$ cat config.mk
export PLATFORM = asap7
export DESIGN_NAME = axis_rti_reader
export DESIGN_NICKNAME = d
export VERILOG_FILES = /design/src/rtl/axis_rti_reader.sv
export SDC_FILE = /design/constraint.sdc
export NUM_CORES = 1
export LEC_CHECK = 0
export ABC_AREA = 1
export BUFFER_PORTS_ARGS = -buffer_cell BUFx2_ASAP7_75t_R
export CAP_MARGIN = 20
export CORE_UTILIZATION = 50
export CORNER = WC
export CTS_BUF_LIST = BUFx16f_ASAP7_75t_R
export CTS_CLUSTER_SIZE = 25
export DETAILED_ROUTE_END_ITERATION = 8
export GPL_ROUTABILITY_DRIVEN = 1
export HOLD_SLACK_MARGIN = 6.0
export PLACE_DENSITY = 0.76
export SKIP_CTS_REPAIR_TIMING = 1
export SKIP_LAST_GASP = 1
export SYNTH_ARGS = -nofsm -noshare
export SYNTH_HDL_FRONTEND = slang
export SYNTH_SLANG_ARGS = --single-unit
$ cat constraint.sdc
# times in ps, capacitances in fF
create_clock -name clk -period 370 [get_ports clk]
set_input_delay 18.5 -clock clk [delete_from_list [all_inputs] [get_ports clk]]
set_output_delay 18.5 -clock clk [all_outputs]
set_load 0.5 [all_outputs]
$ cat src/rtl/axis_rti_reader.sv
`default_nettype none
// ============================================================================
//  Module   : axis_rti_reader
//  Purpose  : Drains one RTI line from BRAM port B onto an AXI4-Stream master,
//             optionally clearing each bin as it is read.
//  Revision : 1.0 - initial release
// ============================================================================
module axis_rti_reader #(
    parameter int ADDR_WIDTH = 12,
    parameter int DATA_WIDTH = 48
) (
    input  logic                  clk,
    input  logic                  rst,
    input  logic                  start,
    input  logic [ADDR_WIDTH-1:0] cfg_last,
    input  logic                  cfg_clear,
    output logic                  busy,
    output logic                  done,
    output logic                  bram_en,
    output logic                  bram_we,
    output logic [ADDR_WIDTH-1:0] bram_addr,
    output logic [DATA_WIDTH-1:0] bram_wdata,
    input  logic [DATA_WIDTH-1:0] bram_rdata,
    output logic [DATA_WIDTH-1:0] m_axis_tdata,
    output logic                  m_axis_tvalid,
    input  logic                  m_axis_tready,
    output logic                  m_axis_tlast
);

    localparam logic [1:0] S_IDLE  = 2'd0;
    localparam logic [1:0] S_READ  = 2'd1;
    localparam logic [1:0] S_DRAIN = 2'd2;

    logic [1:0]            r_state;
    logic [ADDR_WIDTH-1:0] r_ptr;
    logic [ADDR_WIDTH-1:0] r_last;
    logic                  r_clear;
    logic                  r_inflight;
    logic                  r_inflight_last;
    logic [DATA_WIDTH-1:0] r_b1_data;
    logic                  r_b1_valid;
    logic                  r_b1_last;

    logic       w_pop;
    logic [1:0] w_load;
    logic       w_credit;
    logic       w_issue;

    // The output head register plus r_b1 form the 2-entry buffer; a slot freed
    // by this cycle's handshake is already available as credit.
    assign w_pop    = m_axis_tvalid & m_axis_tready;
    assign w_load   = 2'(m_axis_tvalid) + 2'(r_b1_valid) + 2'(r_inflight);
    assign w_credit = (w_load - 2'(w_pop)) < 2'd2;
    assign w_issue  = (r_state == S_READ) & w_credit & ~rst;

    assign bram_en    = w_issue;
    assign bram_we    = w_issue & r_clear;
    assign bram_addr  = r_ptr;
    assign bram_wdata = '0;

    always_ff @(posedge clk) begin
        if (rst) begin
            r_state         <= S_IDLE;
            r_ptr           <= '0;
            r_last          <= '0;
            r_clear         <= 1'b0;
            r_inflight      <= 1'b0;
            r_inflight_last <= 1'b0;
            r_b1_data       <= '0;
            r_b1_valid      <= 1'b0;
            r_b1_last       <= 1'b0;
            busy            <= 1'b0;
            done            <= 1'b0;
            m_axis_tdata    <= '0;
            m_axis_tvalid   <= 1'b0;
            m_axis_tlast    <= 1'b0;
        end else begin
            done       <= 1'b0;
            r_inflight <= w_issue;
            if (w_issue) begin
                r_inflight_last <= (r_ptr == r_last);
            end

            if (w_pop) begin
                if (r_b1_valid) begin
                    m_axis_tdata  <= r_b1_data;
                    m_axis_tlast  <= r_b1_last;
                    m_axis_tvalid <= 1'b1;
                    r_b1_valid    <= r_inflight;
                    if (r_inflight) begin
                        r_b1_data <= bram_rdata;
                        r_b1_last <= r_inflight_last;
                    end
                end else begin
                    m_axis_tvalid <= r_inflight;
                    m_axis_tlast  <= r_inflight & r_inflight_last;
                    if (r_inflight) begin
                        m_axis_tdata <= bram_rdata;
                    end
                end
            end else if (!m_axis_tvalid) begin
                m_axis_tvalid <= r_inflight;
                m_axis_tlast  <= r_inflight & r_inflight_last;
                if (r_inflight) begin
                    m_axis_tdata <= bram_rdata;
                end
            end else if (r_inflight) begin
                r_b1_data  <= bram_rdata;
                r_b1_last  <= r_inflight_last;
                r_b1_valid <= 1'b1;
            end

            case (r_state)
                S_IDLE: begin
                    // A start coinciding with done is dropped.
                    if (start && !done) begin
                        r_last  <= cfg_last;
                        r_clear <= cfg_clear;
                        r_ptr   <= '0;
                        busy    <= 1'b1;
                        r_state <= S_READ;
                    end
                end
                S_READ: begin
                    if (w_issue) begin
                        if (r_ptr == r_last) begin
                            r_state <= S_DRAIN;
                        end else begin
                            r_ptr <= r_ptr + 1'b1;
                        end
                    end
                end
                S_DRAIN: begin
                    if (w_pop && m_axis_tlast) begin
                        busy    <= 1'b0;
                        done    <= 1'b1;
                        r_state <= S_IDLE;
                    end
                end
                default: r_state <= S_IDLE;
            endcase
        end
    end

endmodule
`default_nettype wire
==> qor.yml, run 1 <==
status:
  status: "finished with violations"
  violations: "negative setup slack"
finish:
  fin_cells: 1214
  diodes: 0
  stdcell_area_um2: 131
  fillCellCount: 1022
  drive_above_1_share_pct: 45.1
  synthToLayoutAreaGrowth_pct: 29.1
  fin_nets: 1162
  final_util_pct: 65.6
critical_path:
  path_max_fanout: 8
  path_buf_inv: 3
  cp_data_required_time_ps: 429
  crit_slowest_cell: "DFFHQNx1"
  cp_slowest_stage_delay_ps: 89
  worstPathCellList: "BUFx3, NOR2x2, NAND2x2, BUFx6f, BUFx12f, AND3x1, AO21x1, OA21x2, OA21x2"
  cp_common_cell: "OA21x2"
  critPathKind: "flip-flop to flip-flop"
  start_kind: "flip-flop"
  cpLargestDelayFamily: "buffers and inverters"
  end_kind: "flip-flop"
  critPathArrivalTime_ps: 452
job:
  max_cap_violations: 0
synth:
  yosysUniqueCellTypes: 29
  syn_area_per_cell_um2: 0.118
  seq_area_frac_synth_pct: 37.7
  postSynthCellCount: 856
  synth-seq-cells: 131
  ys.flop_type: "DFFHQNx1"
  yosys_warnings: 1
  syn_area_um2: 101
  synthArstFlopShare_pct: 0
timing:
  finalSetupViolCount: 100
  worst_slew_pin_slew_ps: 242
  min_period_ps: 393
  max_clock_freq_ghz: 2.54
  grt_setup_unrepaired: "yes"
  drv_slew: 0
  fin_crit_sh_pct: 106
  hold_viol: 0
  hold_ws_ps: 19.0
  setup_slack_ps: -23.3
  slew_headroom_pct: 24.4
  setup-tns-final_ps: -1102
  skew_ps: 7.28
route:
  wl_m2_um: 796
  wl_per_cell_um: 1.77
  wl_m3_um: 1040
  ant_nets: 0
  via_per_inst: 6.40
  drc: 0
  dr.first_iter.drc_count: 164
  dr.pass1.iters: 4
  dr_wl_m4_um: 224
  wirelength_um: 2150
  vias: 7766
grt:
  grt_usage_pct: 9.13
  grt_first_pass_wirelength_um: 3180
  gr-total-overflow: 0
  grt_start_max_net_pins: 72
  grt_pass1_vias: 6990
die:
  dieHeight_um: 16.2
  ioPinCount: 179
  num_rows: 52
  dieArea_um2: 264
  dieWidth_um: 16.2
  start_util_pct: 50.8
  core_um2: 199
place:
  io_buffers: 130
  hpwl_um: 1420
  gp_congestion: 0.547
  place_area_um2: 114
  place_inst: 1092
  pre_cts_slack_ps: -12.2
clock_network:
  clk_latency_ps: 82
  h-tree-depth: 4
  cts_tree: "done"
  cts.sinks: 131
  cts.path.max_buffers: 2
  cts_buffers: 17
  cts_root_buffer: "BUFx16f"
  path_clk_slew_ps: 16
power:
  p_leak_nw: 1950
  p_total_mw: 1.05
  p_per_area_mw_per_mm2: 8020
  ir_worst_vdd_uv: 3830
hold_path:
  hold_path_class: "input port to flip-flop"
[power by group]
part           leakage (nW)  total (mW)  internal, mW  switching, mW
clock network           144       0.432         0.281          0.151
logic                  1470       0.231         0.118          0.112
registers               339       0.386         0.373         0.0130
[layout make-up]
cell class | instances | area [µm²] | area share, %
Timing Repair Buffer | 283 | 24.8 | 19.0
Sequential cell | 131 | 38.2 | 29.2
Tap cell | 104 | 3.03 | 2.32
Inverter | 136 | 6.36 | 4.86
Clock buffer | 19 | 6.09 | 4.66
Multi-Input combinational cell | 479 | 49.3 | 37.7
Clock inverter | 13 | 0.787 | 0.602
Timing Repair inverter | 1 | 0.117 | 0.0892
Tie cell | 48 | 2.10 | 1.60
[worst min-delay path, cell delays in order]
cell,delay (ps)
BUFx2,25
AND3x1,24
AO21x1,25
AND2x2,27
[final timing paths]
kind	slack [ps]	cells after the start	startpoint	endpoint
worst max-delay path	-23	9	m_axis_tvalid	m_axis_tdata[27]
worst min-delay path	19	4	bram_rdata[34]	r_b1_data[34]
worst max register to register	-23	9	m_axis_tvalid	m_axis_tdata[27]
worst min register to register	77	1	r_b1_data[2]	r_b1_data[2]
[synth_stat cells (all sizes together), types with 8 or more instances]
library cell	n	area share, %
INV	136	6.0
DFFHQN	131	38
OA21	122	12
AO21	114	9.8
BUF	109	8.2
AOI21	76	8.7
AND3	45	3.9
NAND2	26	2.3
NOR2	26	2.4
AND2	22	2.0
OAI21	17	2.0
XNOR2	12	1.9
XOR2	8	1.3
[layout by cell type, fill, tap and decap left out, drive strengths merged]
cell type	instances
OA21	122
NAND3	6
NAND2	26
XOR2	8
AND3	45
AO32	1
NOR3	1
OAI21	17
BUF	302
TIELO	48
AOI21	76
AO21	114
AND2	22
XNOR2	12
DFFHQN	131
NOR2	26
AND5	1
OA211	1
INV	150
AND4	1
[logic make-up after synthesis]
kind of cell           share of synthesized area (%)
AO/OA/AOI/OAI                                   33.1
buffers and inverters                           14.2
flip-flops                                      37.7
AND/OR/NAND/NOR                                 11.9
XOR/XNOR                                        3.18
other                                         0.0431
[routing by layer]
layer	track usage [%]	up-vias	share of wire, %
M7	0	-	0
M5	3.21	4	4.3
M3	17.6	481	48
M4	3.51	120	10
M2	20.3	4004	37
M6	0	0	0.093
M1	-	3157	-
[flip-flops by register name, indices dropped and copies added, names as in the netlist]
signal and flops:
m_axis_tdata 48, r_b1_data 48, bram_addr 12, r_last 12, r_state 2, busy 1, done 1, m_axis_tlast 1
m_axis_tvalid 1, r_b1_last 1, r_b1_valid 1, r_clear 1, r_inflight 1, r_inflight_last 1
Note: power is estimated with default switching activity, not from simulation.
==> inputs of run 2 (changes only) <==
--- a/config.mk
+++ b/config.mk
@@ -8,14 +8,14 @@
 export ABC_AREA = 1
 export BUFFER_PORTS_ARGS = -buffer_cell BUFx2_ASAP7_75t_R
 export CAP_MARGIN = 20
-export CORE_UTILIZATION = 50
+export CORE_UTILIZATION = 55
 export CORNER = WC
 export CTS_BUF_LIST = BUFx16f_ASAP7_75t_R
 export CTS_CLUSTER_SIZE = 25
 export DETAILED_ROUTE_END_ITERATION = 8
 export GPL_ROUTABILITY_DRIVEN = 1
 export HOLD_SLACK_MARGIN = 6.0
-export PLACE_DENSITY = 0.76
+export PLACE_DENSITY = 0.8
 export SKIP_CTS_REPAIR_TIMING = 1
 export SKIP_LAST_GASP = 1
 export SYNTH_ARGS = -nofsm -noshare
==> constraint.sdc (replaced) <==
# times in ps, capacitances in fF
create_clock -name clk -period 448 [get_ports clk]
set_input_delay 22.4 -clock clk [delete_from_list [all_inputs] [get_ports clk]]
set_output_delay 22.4 -clock clk [all_outputs]
set_load 0.5 [all_outputs]
==> qor.yml, run 2 (synthesis gave the netlist of run 1 again) <==
finish:
  drive_above_1_share_pct: 41.0
  layout_commonest_cell: "BUFx2"
  final_util_pct: 69.0
  synthToLayoutAreaGrowth_pct: 21.5
  final_cell_mix: "BUFx2, DFFHQNx1, INVx1"
  reg.largest.list: "m_axis_tdata (48), r_b1_data (48)"
  diodes: 0
  fin_nets: 1102
  stdcell_area_um2: 123
job:
  max_cap_violations: 0
critical_path:
  start_kind: "flip-flop"
  critPathArrivalTime_ps: 481
  cp_data_required_time_ps: 498
  path_max_fanout: 9
  end_kind: "flip-flop"
  critPathKind: "flip-flop to flip-flop"
place:
  gp_congestion: 0.551
  io_buffers: 130
  place_area_um2: 111
  hpwl_um: 1380
die:
  core_um2: 179
  dieArea_um2: 243
  dieWidth_um: 15.6
  ioPinCount: 179
  num_rows: 49
  start_util_pct: 56.8
  dieHeight_um: 15.6
clock_network:
  cts_root_buffer: "BUFx16f"
  h-tree-depth: 4
  path_clk_slew_ps: 16
  cts_buffers: 17
  cts_tree: "done"
  clk_latency_ps: 82
  cts.sinks: 131
  cts.path.max_buffers: 2
power:
  pwr-share-clk_pct: 44.8
  seqPwrFrac_pct: 36.0
  p_per_area_mw_per_mm2: 7200
  internal_power_mw: 0.661
  p_leak_nw: 1710
  ir_worst_vdd_uv: 2980
  p_sw_share_pct: 25.4
  power_switching_mw: 0.225
  combinationalPowerShare_pct: 19.2
  p_total_mw: 0.887
timing:
  setup-tns-final_ps: 0
  worst_slew_pin_slew_ps: 222
  skew_ps: 6.75
  hold_ws_ps: 5.04
  drv_slew: 0
  grt_setup_unrepaired: "no"
  finalSetupViolCount: 0
  slew_headroom_pct: 30.6
  min_period_ps: 431
  hold_viol: 0
  fin_crit_sh_pct: 96.2
  max_clock_freq_ghz: 2.32
route:
  vias: 7358
  wl_per_cell_um: 1.70
  drc: 0
  dr.pass1.iters: 4
  ant_nets: 0
  wl_m2_um: 717
  wirelength_um: 1950
  dr.first_iter.drc_count: 191
  wl_m3_um: 944
  via_per_inst: 6.41
  dr_wl_m4_um: 199
hold_path:
  hold_path_class: "input port to flip-flop"
status:
  status: "completed"
grt:
  grt_pass1_vias: 6545
  gr-total-overflow: 0
  grt_start_max_net_pins: 72
  grt_first_pass_wirelength_um: 3050
  grt_usage_pct: 9.55
run 2: cell types whose count changed in the layout (fill, tap and decap cells not counted), sizes merged:
cell,before,now
BUF,302,246
INV,150,146
run 2: power by group through the flow:
stage	registers, mW	clock network, mW	logic (mW)
after detailed placement	0.327	0	0.160
after floorplan	0.325	0	0.133
final	0.320	0.397	0.170
after global routing	0.321	0.411	0.179
after CTS	0.320	0.399	0.160
after global placement	0.327	0	0.159
run 2: critical path: stages (launching register included):
cell and delay, ps:
DFFHQNx1 111, XNOR2x2 72, NAND2x1 29, NOR2x1 27, NAND2x1 21, OAI21x1 23
AOI21x1 26, BUFx5 49, NAND2x1 19, AOI21x1 19
run 2: worst paths after layout:
path,startpoint,end,slack (ps),cells after the start
hold / removal,bram_rdata[42],r_b1_data[42],5,4
setup reg to reg,bram_addr[0],bram_addr[9],17,9
setup / recovery,bram_addr[0],bram_addr[9],17,9
hold reg to reg,r_b1_data[3],r_b1_data[3],78,1
run 2: stage by stage:
| stage | cells | worst slack (ps) |
|---|---|---|
| floorplan | 903 | 56.9 |
| global placement | 1053 | 8.56 |
| detailed placement | 1053 | 2.51 |
| CTS | 1085 | 4.97 |
| global route | 1148 | 1.53 |
| finish | 1148 | 17.2 |
run 2: per-layer routing:
layer | track usage [%] | vias to the layer above | share of wire (%)
M1 | - | 3036 | -
M2 | 21.1 | 3800 | 37
M3 | 18.7 | 410 | 48
M4 | 3.33 | 112 | 10
M5 | 3.71 | 0 | 4.6
M6 | 0 | 0 | 0
M7 | 0 | - | 0
run 2: layout make-up:
type                            instances  area, µm²
Clock inverter                         10      0.700
Tie cell                               48       2.10
Timing Repair Buffer                  224       17.3
Fill cell                             974       55.4
Multi-Input combinational cell        479       48.8
Inverter                              136       6.14
Sequential cell                       131       38.2
Clock buffer                           22       7.06
Tap cell                               98       2.86
==> inputs of run 3 (changes only) <==
--- a/config.mk
+++ b/config.mk
@@ -8,14 +8,17 @@
 export ABC_AREA = 1
 export BUFFER_PORTS_ARGS = -buffer_cell BUFx2_ASAP7_75t_R
 export CAP_MARGIN = 20
-export CORE_UTILIZATION = 55
+export CELL_PAD_IN_SITES_DETAIL_PLACEMENT = 0
+export CELL_PAD_IN_SITES_GLOBAL_PLACEMENT = 2
+export CORE_ASPECT_RATIO = 1.25
+export CORE_UTILIZATION = 34
 export CORNER = WC
 export CTS_BUF_LIST = BUFx16f_ASAP7_75t_R
 export CTS_CLUSTER_SIZE = 25
 export DETAILED_ROUTE_END_ITERATION = 8
 export GPL_ROUTABILITY_DRIVEN = 1
 export HOLD_SLACK_MARGIN = 6.0
-export PLACE_DENSITY = 0.8
+export PLACE_DENSITY = 0.79
 export SKIP_CTS_REPAIR_TIMING = 1
 export SKIP_LAST_GASP = 1
 export SYNTH_ARGS = -nofsm -noshare
==> qor.yml, run 3 (synthesis gave the netlist of run 1 again) <==
route:
  wirelength_um: 2200
  wl_per_cell_um: 1.84
  dr.first_iter.drc_count: 88
  drc: 0
  dr.pass1.iters: 4
  vias: 7307
  ant_nets: 0
  via_per_inst: 6.14
finish:
  fin_nets: 1100
  layout_commonest_cell: "BUFx2"
  diodes: 0
  drive_above_1_share_pct: 41.2
  synthToLayoutAreaGrowth_pct: 21.6
  stdcell_area_um2: 123
  reg.largest.list: "m_axis_tdata (48), r_b1_data (48)"
  final_cell_mix: "BUFx2, DFFHQNx1, INVx1"
  fillCellCount: 1572
critical_path:
  reg2reg_from: "m_axis_tvalid"
  cp_data_required_time_ps: 426
  reg2reg_setup_slack_ps: 29
  end_kind: "output port"
  start_kind: "flip-flop"
  cp_slowest_stage_delay_ps: 112
  worstPathCellList: "INVx4, OA21x2, NOR2x2, NAND2x2, BUFx2, INVx2, BUFx2"
  critPathKind: "flip-flop to output port"
  path_buf_inv: 4
  critPathArrivalTime_ps: 403
  path_max_fanout: 6
  cp-startpoint: "r_inflight"
  crit_slowest_cell: "DFFHQNx2"
  cp_common_cell: "BUFx2"
  cpLargestDelayFamily: "buffers and inverters"
hold_path:
  hold_path_class: "input port to flip-flop"
  worstHoldStart: "bram_rdata[9]"
place:
  place_area_um2: 112
  io_buffers: 130
  pre_cts_slack_ps: 36.2
  hpwl_um: 1540
  gp_congestion: 0.528
grt:
  grt_usage_pct: 7.11
  gr-usage-m3_pct: 14.0
  grt_start_max_net_pins: 72
  gr-total-overflow: 0
  grt_pass1_vias: 6811
  grt_first_pass_wirelength_um: 3360
  top_usage_layer: "M2"
  grt_use_m4_pct: 3.42
  m2_usage_pct: 14.9
timing:
  finalSetupViolCount: 0
  hold_viol: 0
  worst_slew_pin_slew_ps: 217
  fin_crit_sh_pct: 94.9
  slew_headroom_pct: 32.3
  grt_setup_unrepaired: "no"
  setup-tns-final_ps: 0
  max_clock_freq_ghz: 2.35
  min_period_ps: 425
  hold_ws_ps: 2.12
  skew_ps: 7.82
  setup_slack_ps: 22.8
  drv_slew: 0
die:
  num_rows: 71
  dieWidth_um: 17.4
  dieArea_um2: 372
  ioPinCount: 179
  start_util_pct: 34.4
  dieHeight_um: 21.3
  core_um2: 295
power:
  ir_worst_vdd_uv: 3080
  p_per_area_mw_per_mm2: 6910
  p_leak_nw: 1670
  p_total_mw: 0.851
clock_network:
  cts.sinks: 131
  path_clk_slew_ps: 16
  cts.path.max_buffers: 2
  clk_latency_ps: 84
  cts_tree: "done"
  h-tree-depth: 4
  cts_buffers: 17
  cts_root_buffer: "BUFx16f"
job:
  max_cap_violations: 0
status:
  status: "completed"
[run 3: cell count changes in the layout (fill, tap and decap cells not counted)]
cell / previous run / this run
BUFx16f: 22 / 19
BUFx2: 202 / 208
BUFx3: 9 / 7
BUFx5: 4 / 0
BUFx6f: 9 / 7
DFFHQNx1: 131 / 130
DFFHQNx2: 0 / 1
INVx1: 130 / 127
INVx2: 6 / 10
INVx3: 7 / 9
INVx5: 2 / 1
INVx6: 0 / 1
NOR2x1: 23 / 24
NOR2x2: 3 / 2
[run 3: worst reg2reg max path, stage by stage, from the launching register on]
cell      delay, ps
DFFHQNx1         97
NOR2x1           42
AO21x1           45
AND2x4           33
INVx3            58
BUFx2           102
AOI21x1          29
[run 3: path summary, 6_finish.rpt]
kind / endpoint / depth (start not counted)
setup / recovery: bram_en / 7
hold reg to reg: r_b1_data[45] / 1
setup reg to reg: r_b1_data[42] / 6
hold / removal: r_b1_data[9] / 4
[run 3: metal layers]
| layer | part of all wire (%) | wire length, µm | vias up |
|---|---|---|---|
| M7 | 0 | 0 | - |
| M3 | 47 | 1040 | 329 |
| M5 | 4.0 | 87 | 0 |
| M4 | 9.5 | 209 | 96 |
| M6 | 0 | 0 | 0 |
| M2 | 39 | 857 | 3850 |
| M1 | - | - | 3032 |
[run 3: area by class of cell]
| type | count | area, µm² | share of cell area [%] |
|---|---|---|---|
| clock inverters | 13 | 0.948 | 0.769 |
| inverters | 136 | 6.15 | 4.99 |
| flip-flops and latches | 131 | 38.2 | 31.0 |
| clock buffers | 19 | 6.09 | 4.95 |
| well taps | 142 | 4.14 | 3.36 |
| multi-input cells | 479 | 48.8 | 39.6 |
| tie cells | 48 | 2.10 | 1.70 |
| repair buffers | 222 | 16.8 | 13.6 |
[run 3: where the power goes]
group	switching [mW]	internal, mW
registers	0.0114	0.308
clock network	0.129	0.235
logic	0.0844	0.0817
[run 3: metrics by stage]
stage / util [%] / cells
finish: 41.8 / 1190
floorplan: - / 903
detailed placement: 37.9 / 1099
CTS: 40.3 / 1131
global placement: 37.9 / 1099
global route: 41.8 / 1190
